File: config.mk
export PLATFORM = asap7
export DESIGN_NAME = gumnut_int_ctrl_flat
export DESIGN_NICKNAME = d
export VERILOG_FILES = /design/src/rtl/gumnut_int_ctrl_pkg.sv /design/src/rtl/gumnut_int_ctrl_if.sv /design/src/rtl/gumnut_int_ctrl_int_sync.sv /design/src/rtl/gumnut_int_ctrl.sv /design/src/flat_wrapper.sv
export SDC_FILE = /design/constraint.sdc
export NUM_CORES = 1
export LEC_CHECK = 0
export BUFFER_PORTS_ARGS = -buffer_cell BUFx4_ASAP7_75t_R
export CAP_MARGIN = 20
export CORE_MARGIN = 2
export CORE_UTILIZATION = 35
export CORNER = TC
export DETAILED_ROUTE_END_ITERATION = 7
export PLACE_DENSITY_LB_ADDON = 0.05
export REMOVE_ABC_BUFFERS = 1
export SYNTH_ARGS = -nofsm -noshare
export SYNTH_HDL_FRONTEND = slang
export SYNTH_SLANG_ARGS = --single-unit
File: constraint.sdc
# times in ps, capacitances in fF
create_clock -name clk -period 189 [get_ports clk]
set_input_delay 9.45 -clock clk [delete_from_list [all_inputs] [get_ports clk]]
set_output_delay 9.45 -clock clk [all_outputs]
set_load 0.5 [all_outputs]
File: src/rtl/gumnut_int_ctrl_pkg.sv
// Shared types and defaults for the Gumnut interrupt sequencer.
//   int_state_t    : sequencer state encoding
//   int_flags_t    : Moore output bundle decoded from a state
//   PC_W           : default program counter width
//   VECTOR_DEFAULT : default ISR entry address
package gumnut_int_pkg;

    localparam int unsigned PC_W = 12;
    localparam logic [PC_W-1:0] VECTOR_DEFAULT = 12'h001;

    typedef enum logic [1:0] {
        S_IDLE = 2'd0,
        S_TAKE = 2'd1,
        S_ISR  = 2'd2,
        S_RET  = 2'd3
    } int_state_t;

    typedef struct packed {
        logic int_ack;
        logic save_we;
        logic pc_load;
        logic restore;
        logic in_isr;
    } int_flags_t;

    // Moore output decode for a given state.
    function automatic int_flags_t state_flags(input int_state_t s);
        int_flags_t f;
        f = '0;
        case (s)
            S_TAKE: begin
                f.int_ack = 1'b1;
                f.save_we = 1'b1;
                f.pc_load = 1'b1;
            end
            S_ISR: begin
                f.in_isr = 1'b1;
            end
            S_RET: begin
                f.restore = 1'b1;
                f.in_isr  = 1'b1;
            end
            default: f = '0;
        endcase
        return f;
    endfunction

endpackage

File: src/rtl/gumnut_int_ctrl_if.sv
// Core <-> interrupt sequencer signal bundle.
//   master : core side (drives request, decode strobes and pc_i)
//   slave  : sequencer side (drives ack, save/restore and fetch redirect)
interface gumnut_int_ctrl_if #(
    parameter int unsigned PC_W = gumnut_int_pkg::PC_W
);
    logic            int_req;
    logic            inst_boundary;
    logic            enai_i;
    logic            disi_i;
    logic            reti_i;
    logic [PC_W-1:0] pc_i;

    logic            int_ack;
    logic            save_we_o;
    logic [PC_W-1:0] save_pc_o;
    logic            pc_load_o;
    logic [PC_W-1:0] pc_vec_o;
    logic            restore_o;
    logic            int_en_o;
    logic            in_isr_o;

    modport master (
        output int_req, inst_boundary, enai_i, disi_i, reti_i, pc_i,
        input  int_ack, save_we_o, save_pc_o, pc_load_o, pc_vec_o,
               restore_o, int_en_o, in_isr_o
    );

    modport slave (
        input  int_req, inst_boundary, enai_i, disi_i, reti_i, pc_i,
        output int_ack, save_we_o, save_pc_o, pc_load_o, pc_vec_o,
               restore_o, int_en_o, in_isr_o
    );
endinterface

File: src/rtl/gumnut_int_ctrl_int_sync.sv
// Two-flop synchronizer for the external interrupt request.
// Only built when INT_SYNC_EN is defined (it is the sole user).
//   clk, rst : clock, async active-high reset (flops clear to 0)
//   cen      : clock enable, both stages advance only when high
//   d        : asynchronous input
//   q        : synchronized output
`ifdef INT_SYNC_EN
module int_sync (
    input  logic clk,
    input  logic rst,
    input  logic cen,
    input  logic d,
    output logic q
);
    logic meta;

    // Two stages to let a metastable first stage settle.
    always_ff @(posedge clk or posedge rst) begin
        if (rst) begin
            meta <= 1'b0;
            q    <= 1'b0;
        end else if (cen) begin
            meta <= d;
            q    <= meta;
        end
    end
endmodule
`endif

File: src/rtl/gumnut_int_ctrl.sv
// Gumnut interrupt sequencer: takes a pending level request at an
// instruction boundary, pulses the save-register write enable, redirects
// fetch to VECTOR, and handles enai/disi/reti.
// Ports:
//   clk, rst : clock, async active-high reset
//   cen      : clock enable; all state advances only when high
//   bus      : gumnut_int_ctrl_if.slave (request, decode strobes, pc_i in;
//              ack, save/restore, fetch redirect, status out)
// Build option: INT_SYNC_EN adds a 2-flop synchronizer on int_req
// (take latency +2 cen cycles).
module gumnut_int_ctrl #(
    parameter int unsigned     PC_W   = gumnut_int_pkg::PC_W,
    parameter logic [PC_W-1:0] VECTOR = PC_W'(gumnut_int_pkg::VECTOR_DEFAULT)
) (
    input  logic              clk,
    input  logic              rst,
    input  logic              cen,
    gumnut_int_ctrl_if.slave  bus
);
    import gumnut_int_pkg::*;

    int_state_t state_q, state_d;
    logic       int_en_q, int_en_d;
    int_flags_t flags_q, flags_d;
    logic       req_s;
    logic       take;

    // Request path: optionally synchronized.
`ifdef INT_SYNC_EN
    int_sync u_int_sync (
        .clk (clk),
        .rst (rst),
        .cen (cen),
        .d   (bus.int_req),
        .q   (req_s)
    );
`else
    assign req_s = bus.int_req;
`endif

    // disi on the boundary cycle blocks the take as well as clearing the enable.
    assign take = int_en_q & req_s & bus.inst_boundary & ~bus.disi_i;

    // Next state, next enable, and output decode of the next state.
    always_comb begin
        state_d  = state_q;
        int_en_d = int_en_q;
        flags_d  = '0;

        case (state_q)
            S_IDLE: begin
                if (take) begin
                    state_d  = S_TAKE;
                    int_en_d = 1'b0;
                end else if (bus.disi_i) begin
                    int_en_d = 1'b0;
                end else if (bus.enai_i) begin
                    int_en_d = 1'b1;
                end
            end
            S_TAKE: begin
                state_d  = S_ISR;
                int_en_d = 1'b0;
            end
            S_ISR: begin
                int_en_d = 1'b0;
                if (bus.reti_i) begin
                    state_d = S_RET;
                end
            end
            S_RET: begin
                state_d  = S_IDLE;
                int_en_d = 1'b1;
            end
            default: begin
                state_d  = S_IDLE;
                int_en_d = 1'b0;
            end
        endcase

        // Registering the decode of state_d gives Moore timing with flop outputs.
        flags_d = state_flags(state_d);
    end

    // State, enable and output registers; frozen while cen is low.
    always_ff @(posedge clk or posedge rst) begin
        if (rst) begin
            state_q  <= S_IDLE;
            int_en_q <= 1'b0;
            flags_q  <= '0;
        end else if (cen) begin
            state_q  <= state_d;
            int_en_q <= int_en_d;
            flags_q  <= flags_d;
        end
    end

    assign bus.int_ack   = flags_q.int_ack;
    assign bus.save_we_o = flags_q.save_we;
    assign bus.pc_load_o = flags_q.pc_load;
    assign bus.restore_o = flags_q.restore;
    assign bus.in_isr_o  = flags_q.in_isr;
    assign bus.int_en_o  = int_en_q;

    // Save register captures the next sequential PC directly.
    assign bus.save_pc_o = bus.pc_i;
    assign bus.pc_vec_o  = VECTOR;

endmodule

File: src/flat_wrapper.sv
// flat-port wrapper written by rule: the top's interface ports become plain ports
module gumnut_int_ctrl_flat import gumnut_int_pkg::*;
#(
    parameter int unsigned     PC_W   = gumnut_int_pkg::PC_W,
    parameter logic [PC_W-1:0] VECTOR = PC_W'(gumnut_int_pkg::VECTOR_DEFAULT)
)
  (clk, rst, cen, bus_int_req, bus_inst_boundary, bus_enai_i, bus_disi_i, bus_reti_i, bus_pc_i, bus_int_ack, bus_save_we_o, bus_save_pc_o, bus_pc_load_o, bus_pc_vec_o, bus_restore_o, bus_int_en_o, bus_in_isr_o);
  gumnut_int_ctrl_if #(.PC_W(PC_W)) bus_i ();
  input  logic clk;
  input  logic rst;
  input  logic cen;
  input wire logic [$bits(bus_i.int_req)-1:0] bus_int_req;
  input wire logic [$bits(bus_i.inst_boundary)-1:0] bus_inst_boundary;
  input wire logic [$bits(bus_i.enai_i)-1:0] bus_enai_i;
  input wire logic [$bits(bus_i.disi_i)-1:0] bus_disi_i;
  input wire logic [$bits(bus_i.reti_i)-1:0] bus_reti_i;
  input wire logic [$bits(bus_i.pc_i)-1:0] bus_pc_i;
  output wire logic [$bits(bus_i.int_ack)-1:0] bus_int_ack;
  output wire logic [$bits(bus_i.save_we_o)-1:0] bus_save_we_o;
  output wire logic [$bits(bus_i.save_pc_o)-1:0] bus_save_pc_o;
  output wire logic [$bits(bus_i.pc_load_o)-1:0] bus_pc_load_o;
  output wire logic [$bits(bus_i.pc_vec_o)-1:0] bus_pc_vec_o;
  output wire logic [$bits(bus_i.restore_o)-1:0] bus_restore_o;
  output wire logic [$bits(bus_i.int_en_o)-1:0] bus_int_en_o;
  output wire logic [$bits(bus_i.in_isr_o)-1:0] bus_in_isr_o;
  assign bus_i.int_req = bus_int_req;
  assign bus_i.inst_boundary = bus_inst_boundary;
  assign bus_i.enai_i = bus_enai_i;
  assign bus_i.disi_i = bus_disi_i;
  assign bus_i.reti_i = bus_reti_i;
  assign bus_i.pc_i = bus_pc_i;
  assign bus_int_ack = bus_i.int_ack;
  assign bus_save_we_o = bus_i.save_we_o;
  assign bus_save_pc_o = bus_i.save_pc_o;
  assign bus_pc_load_o = bus_i.pc_load_o;
  assign bus_pc_vec_o = bus_i.pc_vec_o;
  assign bus_restore_o = bus_i.restore_o;
  assign bus_int_en_o = bus_i.int_en_o;
  assign bus_in_isr_o = bus_i.in_isr_o;
  gumnut_int_ctrl #(.PC_W(PC_W), .VECTOR(VECTOR)) u_core (.clk(clk), .rst(rst), .cen(cen), .bus(bus_i));
endmodule
==> metrics.txt, run 1 <==
# TYPE chip_impl_metric gauge
chip_impl_metric{name="cts_made_buffers",unit=""} 3
chip_impl_metric{name="final_hold_violation_count",unit=""} 0
chip_impl_info{name="r2r_start",value="u_core.bus.in_isr_o"} 1
chip_impl_metric{name="grt_pass1_vias",unit=""} 441
chip_impl_metric{name="power.static_leakage",unit="nW"} 4.93
chip_impl_info{name="result_of_the_run",value="complete, no violations"} 1
chip_impl_metric{name="sinks_on_the_clock_net",unit=""} 5
chip_impl_info{name="largest_area_contributor_in_the_synthesized_netlist",value="BUFx2_ASAP7_75t_R"} 1
chip_impl_metric{name="fp-row-count",unit=""} 14
chip_impl_metric{name="post_synth_instance_area",unit="µm²"} 6.07
chip_impl_metric{name="design.final.nets",unit=""} 86
chip_impl_metric{name="sequential_area_share_after_synthesis",unit="%"} 31.3
chip_impl_metric{name="detail_route.wirelength",unit="µm"} 147
chip_impl_metric{name="gp_routability_congestion",unit=""} 0.512
chip_impl_metric{name="worst-endpoint-required",unit="ps"} 206
chip_impl_metric{name="dr_wl_m4",unit="µm"} 23
chip_impl_metric{name="track_usage",unit="%"} 2.65
chip_impl_info{name="setup_repair_after_global_routing_missed_its_margin",value="false"} 1
chip_impl_metric{name="grt_pass1_wl",unit="µm"} 218
chip_impl_metric{name="yosys.area.top_type_share",unit="%"} 31.3
chip_impl_metric{name="synth-seq-cells",unit=""} 5
chip_impl_metric{name="max-vdd-ir-drop",unit="mV"} 3.88
chip_impl_info{name="critical_path_class",value="register to register"} 1
chip_impl_metric{name="routed-wl-m3",unit="µm"} 51
chip_impl_metric{name="critPathMaxFanout",unit=""} 5
chip_impl_metric{name="p_total",unit="mW"} 0.149
chip_impl_metric{name="h-tree-depth",unit=""} 1
chip_impl_metric{name="reg2reg_depth",unit=""} 3
chip_impl_metric{name="netlist-cell-type-count",unit=""} 19
chip_impl_metric{name="area_growth_syn_to_layout",unit="%"} 20.9
chip_impl_metric{name="finalCriticalPeriod",unit="ps"} 167
chip_impl_metric{name="core",unit="µm²"} 15.5
chip_impl_metric{name="maxCapViolations",unit=""} 0
chip_impl_metric{name="die_h",unit="µm"} 8.16
chip_impl_metric{name="postSynth.asyncResetShare",unit="%"} 100
chip_impl_metric{name="synth-warning-count",unit=""} 1
chip_impl_metric{name="post_route_setup_tns",unit="ps"} 0
chip_impl_metric{name="numPortBuffers",unit=""} 13
chip_impl_metric{name="ctsResizeCount",unit=""} 0
chip_impl_metric{name="remaining_max_slew_budget_at_the_tightest_pin",unit="%"} 81.6
chip_impl_info{name="cts_tree",value="done"} 1
chip_impl_metric{name="dr.first_iter.drc_count",unit=""} 4
chip_impl_metric{name="timing.clock.skew",unit="ps"} 1.34
chip_impl_metric{name="dp_hpwl",unit="µm"} 131
chip_impl_info{name="r2r_end",value="u_core.bus.int_en_o"} 1
chip_impl_metric{name="grt_start_max_net_pins",unit=""} 7
chip_impl_metric{name="drt-pass1-iter-count",unit=""} 2
chip_impl_metric{name="arrival",unit="ps"} 184
chip_impl_metric{name="worst-r2r-setup-slack",unit="ps"} 22
chip_impl_metric{name="post-route-period-util",unit="%"} 88.4
chip_impl_info{name="worstSetupEndpointType",value="register"} 1
chip_impl_metric{name="clk_latency",unit="ps"} 35
chip_impl_info{name="cts.root.buffer_cell",value="BUFx2_ASAP7_75t_R"} 1
chip_impl_metric{name="clkTransAtPathRegs",unit="ps"} 12
chip_impl_metric{name="via_count",unit=""} 402
chip_impl_metric{name="cts.path.max_buffers",unit=""} 2
chip_impl_metric{name="max_clock_freq",unit="MHz"} 5990
chip_impl_metric{name="layout-drive-gt1-share",unit="%"} 40.0
chip_impl_metric{name="postSynthAreaPerCell",unit="µm²"} 0.105
chip_impl_info{name="hp-class",value="input port to async pin"} 1
chip_impl_metric{name="drt-vias-per-instance",unit=""} 4.32
chip_impl_info{name="synth_flop_cell",value="DFFASRHQNx1_ASAP7_75t_R"} 1
chip_impl_info{name="startpoint_type",value="register"} 1
chip_impl_info{name="topRoutingLayerUsed",value="M6"} 1
chip_impl_metric{name="design.portCount",unit=""} 50
chip_impl_info{name="synth_area_leaders",value="BUFx2_ASAP7_75t_R (31%), DFFASRHQNx1_ASAP7_75t_R (31%), INVx1_ASAP7_75t_R (5.0%), AND3x1_ASAP7_75t_R (4.3%), OA21x2_ASAP7_75t_R (3.4%)"} 1
chip_impl_metric{name="die_w",unit="µm"} 8.16
chip_impl_metric{name="design.die.area",unit="µm²"} 66.6
chip_impl_metric{name="grt_remaining_overflow",unit=""} 0
chip_impl_metric{name="drc_errors",unit=""} 0
chip_impl_metric{name="power-per-cell-area",unit="mW/mm²"} 20300
chip_impl_metric{name="ant_nets",unit=""} 0
chip_impl_metric{name="setup-violations-final",unit=""} 0
chip_impl_metric{name="maxSlewViolCount",unit=""} 0
chip_impl_metric{name="wl_m2",unit="µm"} 46
chip_impl_metric{name="synthesized_instance_count",unit=""} 58
chip_impl_metric{name="number_of_diodes",unit=""} 0
chip_impl_metric{name="routedWlPerCell",unit="µm"} 1.58
chip_impl_metric{name="initial_core_util",unit="%"} 39.1
chip_impl_metric{name="worst-slew-pin-transition",unit="ps"} 58.7
-- power breakdown --
| group | leakage (nW) | internal [mW] | total [mW] | switching, mW |
|---|---|---|---|---|
| clock | 0.273 | 0.0211 | 0.0333 | 0.0122 |
| sequential | 0.815 | 0.0408 | 0.0545 | 0.0137 |
| combinational | 3.84 | 0.0380 | 0.0607 | 0.0227 |
| total | 4.93 | 0.0999 | 0.149 | 0.0486 |
-- worst max-delay path: stages (launching register included) --
cell                     delay [ps]
DFFASRHQNx1_ASAP7_75t_R          79
INVx4_ASAP7_75t_R                16
AND3x2_ASAP7_75t_R               31
AO221x2_ASAP7_75t_R              22
-- final cells by class --
class | count | area [µm²]
well taps | 28 | 0.816
multi-input cells | 17 | 1.79
repair buffers | 14 | 1.40
tie cells | 17 | 0.744
clock buffers | 4 | 0.292
flip-flops and latches | 5 | 1.90
fillers | 87 | 8.18
inverters | 8 | 0.394
-- cells in the final DEF (no fill, tap or decap), drive strengths merged --
cell type / count
BUF: 18
TIELO: 11
INV: 8
TIEHI: 6
DFFASRHQN: 5
AND3: 4
NOR2: 2
OA21: 2
AO21: 2
NAND2: 1
AND2: 1
AOI22: 1
AO221: 1
XNOR2: 1
AO32: 1
AND4: 1
-- timing repair --
action                     in CTS  in global routing
hold endpoints to repair        5                  0
setup buffers                   0                  0
setup endpoints to repair       0                  0
hold buffers                    1                  0
-- per-stage QoR --
step | std cells | setup slack, ps | hold WS [ps] | area, µm² | utilization, %
after global placement | 88 | 25.0 | 18.9 | 6.97 | 44.9
final | 93 | 22.0 | 6.04 | 7.33 | 47.3
after global routing | 93 | 16.4 | 4.76 | 7.33 | 47.3
after CTS | 93 | 21.7 | 6.12 | 7.33 | 47.3
after floorplan | 47 | 27.7 | -1.04 | 4.83 | -
after detailed placement | 88 | 22.9 | 18.9 | 6.97 | 44.9
-- logic make-up after synthesis --
logic type	synth area share [%]
buffers and inverters	37.7
other	1.44
XOR/XNOR	2.64
AO/OA/AOI/OAI	13.5
AND/OR/NAND/NOR	13.5
flip-flops	31.3
-- cells in the mapped netlist, types with 2 or more instances --
cell type	count
DFFASRHQNx1_ASAP7_75t_R	5
NOR2x1_ASAP7_75t_R	2
OA21x2_ASAP7_75t_R	2
BUFx2_ASAP7_75t_R	26
INVx1_ASAP7_75t_R	7
AND3x1_ASAP7_75t_R	3
-- metal layers --
| layer | track usage, % | vias up |
|---|---|---|
| M4 | 2.50 | 22 |
| M3 | 4.24 | 29 |
| M5 | 1.48 | 16 |
| M2 | 4.00 | 183 |
| M7 | 0 | - |
| M1 | - | 152 |
| M6 | 1.84 | 0 |
-- sequential cells by signal, indices dropped and copies added (netlist names) --
name / cells
u_core.bus.int_en_o: 1
u_core.bus.restore_o: 1
u_core.bus.in_isr_o: 1
u_core.state_q: 1
u_core.bus.pc_load_o: 1
-- worst max-delay path by stage --
stage	from	endpoint	slack, ps	depth (start not counted)
after floorplan	u_core.bus.in_isr_o	u_core.bus.int_en_o	28	3
after global placement	u_core.bus.in_isr_o	u_core.bus.int_en_o	25	3
after detailed placement	u_core.bus.in_isr_o	u_core.bus.int_en_o	23	3
after CTS	u_core.bus.in_isr_o	u_core.bus.int_en_o	22	3
after global routing	u_core.bus.in_isr_o	bus_in_isr_o	16	2
final	u_core.bus.in_isr_o	u_core.bus.int_en_o	22	3
Note: power is estimated with default switching activity, not from simulation.
==> inputs of run 2 (changes only) <==
--- a/config.mk
+++ b/config.mk
@@ -5,6 +5,7 @@
 export SDC_FILE = /design/constraint.sdc
 export NUM_CORES = 1
 export LEC_CHECK = 0
+export ABC_AREA = 1
 export BUFFER_PORTS_ARGS = -buffer_cell BUFx4_ASAP7_75t_R
 export CAP_MARGIN = 20
 export CORE_MARGIN = 2
==> metrics.txt, run 2 <==
# TYPE chip_impl_metric gauge
chip_impl_metric{name="detail_route.wirelength",unit="µm"} 150
chip_impl_metric{name="netlist-cell-type-count",unit=""} 20
chip_impl_metric{name="core",unit="µm²"} 19.1
chip_impl_metric{name="cts_made_buffers",unit=""} 3
chip_impl_metric{name="remaining_max_slew_budget_at_the_tightest_pin",unit="%"} 82.7
chip_impl_metric{name="postSynthAreaPerCell",unit="µm²"} 0.107
chip_impl_metric{name="design.die.area",unit="µm²"} 72.7
chip_impl_info{name="setup_repair_after_global_routing_missed_its_margin",value="false"} 1
chip_impl_metric{name="drt-vias-per-instance",unit=""} 4.14
chip_impl_metric{name="sequential_area_share_after_synthesis",unit="%"} 26.4
chip_impl_info{name="largest_area_contributor_in_the_synthesized_netlist",value="BUFx2_ASAP7_75t_R"} 1
chip_impl_info{name="startpoint_type",value="register"} 1
chip_impl_info{name="critical_path_class",value="register to register"} 1
chip_impl_metric{name="post-route-period-util",unit="%"} 95.7
chip_impl_info{name="layout.cells.most_common",value="BUFx4_ASAP7_75t_R"} 1
chip_impl_metric{name="area_growth_syn_to_layout",unit="%"} 21.8
chip_impl_metric{name="worst-slew-pin-transition",unit="ps"} 55.4
chip_impl_metric{name="post_route_setup_tns",unit="ps"} 0
chip_impl_metric{name="gp_routability_congestion",unit=""} 0.485
chip_impl_metric{name="initial_core_util",unit="%"} 37.5
chip_impl_info{name="worstSetupEndpointType",value="register"} 1
chip_impl_metric{name="sinks_on_the_clock_net",unit=""} 5
chip_impl_metric{name="h-tree-depth",unit=""} 1
chip_impl_metric{name="num-fill-cells",unit=""} 114
chip_impl_info{name="hp-class",value="input port to async pin"} 1
chip_impl_metric{name="drc_errors",unit=""} 0
chip_impl_metric{name="postSynth.asyncResetShare",unit="%"} 100
chip_impl_metric{name="grt_start_max_net_pins",unit=""} 7
chip_impl_info{name="synth_area_leaders",value="BUFx2_ASAP7_75t_R (26%), DFFASRHQNx1_ASAP7_75t_R (26%), NAND2x2_ASAP7_75t_R (10%), NAND2x1_ASAP7_75t_R (4.9%), NOR2x2_ASAP7_75t_R (4.1%)"} 1
chip_impl_metric{name="p_total",unit="mW"} 0.172
chip_impl_metric{name="numPortBuffers",unit=""} 13
chip_impl_metric{name="dr.first_iter.drc_count",unit=""} 19
chip_impl_metric{name="die_w",unit="µm"} 8.53
chip_impl_metric{name="routedWlPerCell",unit="µm"} 1.39
chip_impl_metric{name="grt_pass1_vias",unit=""} 498
chip_impl_info{name="result_of_the_run",value="complete, no violations"} 1
chip_impl_metric{name="arrival",unit="ps"} 199
chip_impl_metric{name="setup-violations-final",unit=""} 0
chip_impl_metric{name="yosys.area.top_type_share",unit="%"} 26.4
chip_impl_info{name="synth_flop_cell",value="DFFASRHQNx1_ASAP7_75t_R"} 1
chip_impl_metric{name="power-per-cell-area",unit="mW/mm²"} 19600
chip_impl_metric{name="clkTransAtPathRegs",unit="ps"} 12
chip_impl_metric{name="design.portCount",unit=""} 50
chip_impl_info{name="cts.root.buffer_cell",value="BUFx2_ASAP7_75t_R"} 1
chip_impl_info{name="mostFrequentLayoutCells",value="BUFx4_ASAP7_75t_R (13), TIELOx1_ASAP7_75t_R (11), TIEHIx1_ASAP7_75t_R (6)"} 1
chip_impl_metric{name="timing.clock.skew",unit="ps"} 1.40
chip_impl_info{name="cts_tree",value="done"} 1
chip_impl_info{name="synthMostInstantiatedCell",value="BUFx2_ASAP7_75t_R"} 1
chip_impl_metric{name="ctsResizeCount",unit=""} 0
chip_impl_metric{name="cts.path.max_buffers",unit=""} 2
chip_impl_metric{name="drt-pass1-iter-count",unit=""} 2
chip_impl_metric{name="dp_hpwl",unit="µm"} 135
chip_impl_metric{name="synth-warning-count",unit=""} 1
chip_impl_metric{name="final_util",unit="%"} 45.7
chip_impl_metric{name="layout-drive-gt1-share",unit="%"} 44.7
chip_impl_metric{name="ant_nets",unit=""} 0
chip_impl_metric{name="postCtsSetupBuffers",unit=""} 0
chip_impl_metric{name="grt_pass1_wl",unit="µm"} 237
chip_impl_metric{name="maxCapViolations",unit=""} 0
chip_impl_metric{name="synthesized_instance_count",unit=""} 67
chip_impl_metric{name="die_h",unit="µm"} 8.53
chip_impl_metric{name="critPathMaxFanout",unit=""} 2
chip_impl_metric{name="via_count",unit=""} 447
chip_impl_metric{name="power.static_leakage",unit="nW"} 6.10
chip_impl_metric{name="fp-row-count",unit=""} 16
chip_impl_metric{name="track_usage",unit="%"} 2.77
chip_impl_info{name="post_synth_most_frequent_cells",value="BUFx2_ASAP7_75t_R (26), DFFASRHQNx1_ASAP7_75t_R (5), INVx1_ASAP7_75t_R (5), NAND2x2_ASAP7_75t_R (5), NAND2x1_ASAP7_75t_R (4)"} 1
chip_impl_metric{name="grt_remaining_overflow",unit=""} 0
chip_impl_metric{name="maxSlewViolCount",unit=""} 0
chip_impl_metric{name="synth-seq-cells",unit=""} 5
chip_impl_metric{name="final_hold_violation_count",unit=""} 0
chip_impl_metric{name="post_synth_instance_area",unit="µm²"} 7.17
chip_impl_metric{name="max-vdd-ir-drop",unit="mV"} 4.73
chip_impl_metric{name="number_of_diodes",unit=""} 0
chip_impl_metric{name="worst-endpoint-required",unit="ps"} 208
chip_impl_metric{name="finalCriticalPeriod",unit="ps"} 181
chip_impl_metric{name="max_clock_freq",unit="MHz"} 5530
chip_impl_metric{name="clk_latency",unit="ps"} 35
chip_impl_metric{name="design.final.nets",unit=""} 97
-- run 2: logic make-up after synthesis --
family	count (synthesis)	synth area share, %
simple gates	18	29.1
buf+inv	36	34.6
compound gates	6	8.74
other cells	2	1.22
flops	5	26.4
-- run 2: worst paths after layout --
kind	endpoint	from	depth (start not counted)	slack, ps
setup / recovery	u_core.state_q[0]	u_core.bus.int_en_o	4	8
hold / removal	u_core.bus.int_en_o	rst	3	5
setup reg to reg	u_core.state_q[0]	u_core.bus.int_en_o	4	8
hold reg to reg	u_core.bus.restore_o	u_core.bus.restore_o	2	69
max in group asynchronous	u_core.bus.in_isr_o	rst	3	172
min in group clk	u_core.bus.int_en_o	cen	3	13
-- run 2: metrics by stage --
stage	worst slack [ps]	hold slack (ps)	std cells	instance area (µm²)
6_report	8.20	4.93	108	8.73
5_1_grt	3.07	4.66	108	8.73
4_1_cts	6.51	5.75	108	8.73
3_5_place_dp	5.55	18.9	103	8.37
3_3_place_gp	6.96	18.9	103	8.37
2_1_floorplan	9.27	-1.04	56	5.93
-- run 2: report_power, final --
part           internal [mW]  switching (mW)
combinational         0.0448          0.0411
clock                 0.0211          0.0126
sequential            0.0394          0.0125
-- run 2: per-layer routing --
| layer | vias to the layer above | wire [µm] | global-route usage [%] |
|---|---|---|---|
| M7 | - | 0 | 0 |
| M6 | 0 | 7 | 1.69 |
| M5 | 14 | 21 | 1.59 |
| M4 | 27 | 27 | 3.08 |
| M3 | 31 | 50 | 4.05 |
| M2 | 201 | 43 | 4.28 |
| M1 | 174 | - | - |
-- run 2: area by class of cell --
type	instances	area, µm²	share of cell area, %
Timing Repair Buffer	16	1.57	18.0
Multi-Input combinational cell	24	2.71	31.1
Tap cell	32	0.933	10.7
Sequential cell	5	1.90	21.7
Inverter	10	0.583	6.68
Tie cell	17	0.744	8.51
Clock buffer	4	0.292	3.34
-- run 2: timing repair --
item                                   4_1_cts  5_1_grt
setup endpoints to repair                    0        1
endpoints found under the hold margin        5        0
hold buffers                                 1        0
-- run 2: worst max-delay path: stages (launching register included) --
cell                     delay, ps
DFFASRHQNx1_ASAP7_75t_R         77
NOR2x2_ASAP7_75t_R              19
NAND2x2_ASAP7_75t_R             11
OR3x2_ASAP7_75t_R               41
NAND2x2_ASAP7_75t_R             15
==> inputs of run 3 (changes only) <==
--- a/config.mk
+++ b/config.mk
@@ -8,9 +8,10 @@
 export ABC_AREA = 1
 export BUFFER_PORTS_ARGS = -buffer_cell BUFx4_ASAP7_75t_R
 export CAP_MARGIN = 20
-export CORE_MARGIN = 2
+export CORE_MARGIN = 1
 export CORE_UTILIZATION = 35
 export CORNER = TC
+export CTS_CLUSTER_DIAMETER = 20
 export DETAILED_ROUTE_END_ITERATION = 7
 export PLACE_DENSITY_LB_ADDON = 0.05
 export REMOVE_ABC_BUFFERS = 1
==> constraint.sdc (replaced) <==
# times in ps, capacitances in fF
create_clock -name clk -period 189 [get_ports clk]
set_input_delay 9.45 -clock clk [delete_from_list [all_inputs] [get_ports clk]]
set_output_delay 9.45 -clock clk [all_outputs]
set_load 2 [all_outputs]
==> metrics.txt, run 3 (synthesis results as in run 2) <==
# TYPE chip_impl_metric gauge
chip_impl_metric{name="dp_hpwl",unit="µm"} 117
chip_impl_metric{name="final_util",unit="%"} 44.7
chip_impl_metric{name="dr.first_iter.drc_count",unit=""} 1
chip_impl_metric{name="remaining_max_slew_budget_at_the_tightest_pin",unit="%"} 83.2
chip_impl_metric{name="post-route-period-util",unit="%"} 96.6
chip_impl_metric{name="wl_m2",unit="µm"} 38
chip_impl_metric{name="die_w",unit="µm"} 6.53
chip_impl_info{name="cts.root.buffer_cell",value="BUFx2_ASAP7_75t_R"} 1
chip_impl_info{name="layout.cells.most_common",value="BUFx4_ASAP7_75t_R"} 1
chip_impl_metric{name="number_of_diodes",unit=""} 0
chip_impl_metric{name="h-tree-depth",unit=""} 1
chip_impl_metric{name="design.die.area",unit="µm²"} 42.6
chip_impl_metric{name="dr_wl_m4",unit="µm"} 28
chip_impl_info{name="critical_path_class",value="register to register"} 1
chip_impl_info{name="worstSetupEndpointType",value="register"} 1
chip_impl_metric{name="power.share.switching",unit="%"} 41.3
chip_impl_metric{name="post_route_setup_tns",unit="ps"} 0
chip_impl_metric{name="detail_route.wirelength",unit="µm"} 133
chip_impl_metric{name="drt-pass1-iter-count",unit=""} 2
chip_impl_metric{name="cts_made_buffers",unit=""} 3
chip_impl_info{name="mostFrequentLayoutCells",value="BUFx4_ASAP7_75t_R (13), TIELOx1_ASAP7_75t_R (11), TIEHIx1_ASAP7_75t_R (6)"} 1
chip_impl_metric{name="dp_slack",unit="ps"} 4.96
chip_impl_metric{name="net-switching-power",unit="mW"} 0.0726
chip_impl_metric{name="design.portCount",unit=""} 50
chip_impl_metric{name="critPathMaxFanout",unit=""} 2
chip_impl_metric{name="gp_routability_congestion",unit=""} 0.483
chip_impl_metric{name="worst-slew-pin-transition",unit="ps"} 53.9
chip_impl_metric{name="final_hold_violation_count",unit=""} 0
chip_impl_metric{name="clkTransAtPathRegs",unit="ps"} 12
chip_impl_metric{name="worst-r2r-setup-slack",unit="ps"} 6
chip_impl_metric{name="grt_pass1_wl",unit="µm"} 208
chip_impl_metric{name="internal_power",unit="mW"} 0.103
chip_impl_metric{name="numPortBuffers",unit=""} 13
chip_impl_metric{name="routed-wl-m3",unit="µm"} 43
chip_impl_metric{name="grt_remaining_overflow",unit=""} 0
chip_impl_metric{name="core",unit="µm²"} 19.4
chip_impl_metric{name="finalCriticalPeriod",unit="ps"} 183
chip_impl_metric{name="sinks_on_the_clock_net",unit=""} 5
chip_impl_info{name="r2r_start",value="u_core.bus.int_en_o"} 1
chip_impl_metric{name="reg2reg_depth",unit=""} 4
chip_impl_metric{name="worst-endpoint-required",unit="ps"} 206
chip_impl_metric{name="power.share.clock",unit="%"} 19.0
chip_impl_metric{name="via_count",unit=""} 446
chip_impl_metric{name="power-per-cell-area",unit="mW/mm²"} 20300
chip_impl_metric{name="fp-row-count",unit=""} 16
chip_impl_metric{name="power.static_leakage",unit="nW"} 5.95
chip_impl_metric{name="pwr-share-seq",unit="%"} 29.6
chip_impl_info{name="cts_tree",value="done"} 1
chip_impl_metric{name="drt-vias-per-instance",unit=""} 4.17
chip_impl_metric{name="postCtsSetupBuffers",unit=""} 0
chip_impl_info{name="startpoint_type",value="register"} 1
chip_impl_metric{name="grt_pass1_vias",unit=""} 504
chip_impl_metric{name="area_growth_syn_to_layout",unit="%"} 20.5
chip_impl_info{name="r2r_end",value="u_core.state_q[0]"} 1
chip_impl_metric{name="initial_core_util",unit="%"} 37.0
chip_impl_metric{name="max-vdd-ir-drop",unit="mV"} 5.82
chip_impl_metric{name="ant_nets",unit=""} 0
chip_impl_metric{name="arrival",unit="ps"} 199
chip_impl_metric{name="die_h",unit="µm"} 6.53
chip_impl_metric{name="maxCapViolations",unit=""} 0
chip_impl_metric{name="cts.path.max_buffers",unit=""} 2
chip_impl_metric{name="track_usage",unit="%"} 4.13
chip_impl_info{name="result_of_the_run",value="complete, no violations"} 1
chip_impl_metric{name="combinationalPowerShare",unit="%"} 51.4
chip_impl_metric{name="drc_errors",unit=""} 0
chip_impl_metric{name="maxSlewViolCount",unit=""} 0
chip_impl_metric{name="grt_start_max_net_pins",unit=""} 7
chip_impl_info{name="setup_repair_after_global_routing_missed_its_margin",value="false"} 1
chip_impl_metric{name="routedWlPerCell",unit="µm"} 1.24
chip_impl_metric{name="setup-violations-final",unit=""} 0
chip_impl_metric{name="worst_slack",unit="ps"} 6.49
chip_impl_metric{name="clk_latency",unit="ps"} 35
chip_impl_metric{name="max_clock_freq",unit="MHz"} 5480
chip_impl_info{name="hp-class",value="input port to async pin"} 1
chip_impl_metric{name="layout-drive-gt1-share",unit="%"} 44.0
chip_impl_metric{name="design.final.nets",unit=""} 96
chip_impl_metric{name="timing.clock.skew",unit="ps"} 1.45
-- run 3: critical path: stages, from the launching register on --
cell and delay, ps:
DFFASRHQNx1_ASAP7_75t_R 77, NOR2x2_ASAP7_75t_R 19, NAND2x2_ASAP7_75t_R 11, OR3x2_ASAP7_75t_R 41, NAND2x2_ASAP7_75t_R 15
-- run 3: power by group through the flow --
stage | clock network [mW] | logic [mW] | registers (mW)
6_report | 0.0334 | 0.0904 | 0.0520
5_1_grt | 0.0355 | 0.0955 | 0.0527
4_1_cts | 0.0341 | 0.0917 | 0.0522
3_5_place_dp | 0 | 0.0911 | 0.0527
3_3_place_gp | 0 | 0.0909 | 0.0525
2_1_floorplan | 0 | 0.0614 | 0.0527
-- run 3: cell type report --
cell class | instances | area, µm²
fill | 119 | 10.7
clock buffer | 4 | 0.292
timing repair buffer | 15 | 1.49
sequential | 5 | 1.90
multi-input combinational | 24 | 2.71
inverter | 10 | 0.583
tap | 32 | 0.933
tie | 17 | 0.744
-- run 3: timing repair --
item | CTS | global route
hold buffers | 1 | 0
endpoints found under the hold margin | 5 | 0
resized for setup | 0 | 0
setup endpoints to repair | 0 | 1
-- run 3: worst max path at each step --
| stage | start | slack (ps) | depth (start not counted) | endpoint |
|---|---|---|---|---|
| final | u_core.bus.int_en_o | 6 | 4 | u_core.state_q[0] |
| after global routing | u_core.bus.in_isr_o | 2 | 5 | u_core.bus.int_en_o |
| after CTS | u_core.bus.int_en_o | 5 | 4 | u_core.state_q[0] |
| after detailed placement | u_core.bus.int_en_o | 5 | 4 | u_core.state_q[0] |
| after global placement | u_core.bus.int_en_o | 5 | 4 | u_core.state_q[0] |
| after floorplan | u_core.bus.in_isr_o | 9 | 5 | u_core.bus.int_en_o |
-- run 3: metal layers --
layer,track usage [%],up-vias
M1,-,172
M2,6.54,207
M3,5.85,29
M4,5.60,22
M5,1.54,14
M6,2.49,2
M7,0,-
-- run 3: per-stage QoR --
step	instances	power (mW)	cell area, µm²	hold WS (ps)
after floorplan	56	0.114	5.93	-1.04
after detailed placement	102	0.144	8.28	19.0
final	107	0.176	8.65	5.79
after global placement	102	0.143	8.28	19.0
after CTS	107	0.178	8.65	6.21
after global routing	107	0.184	8.65	6.35
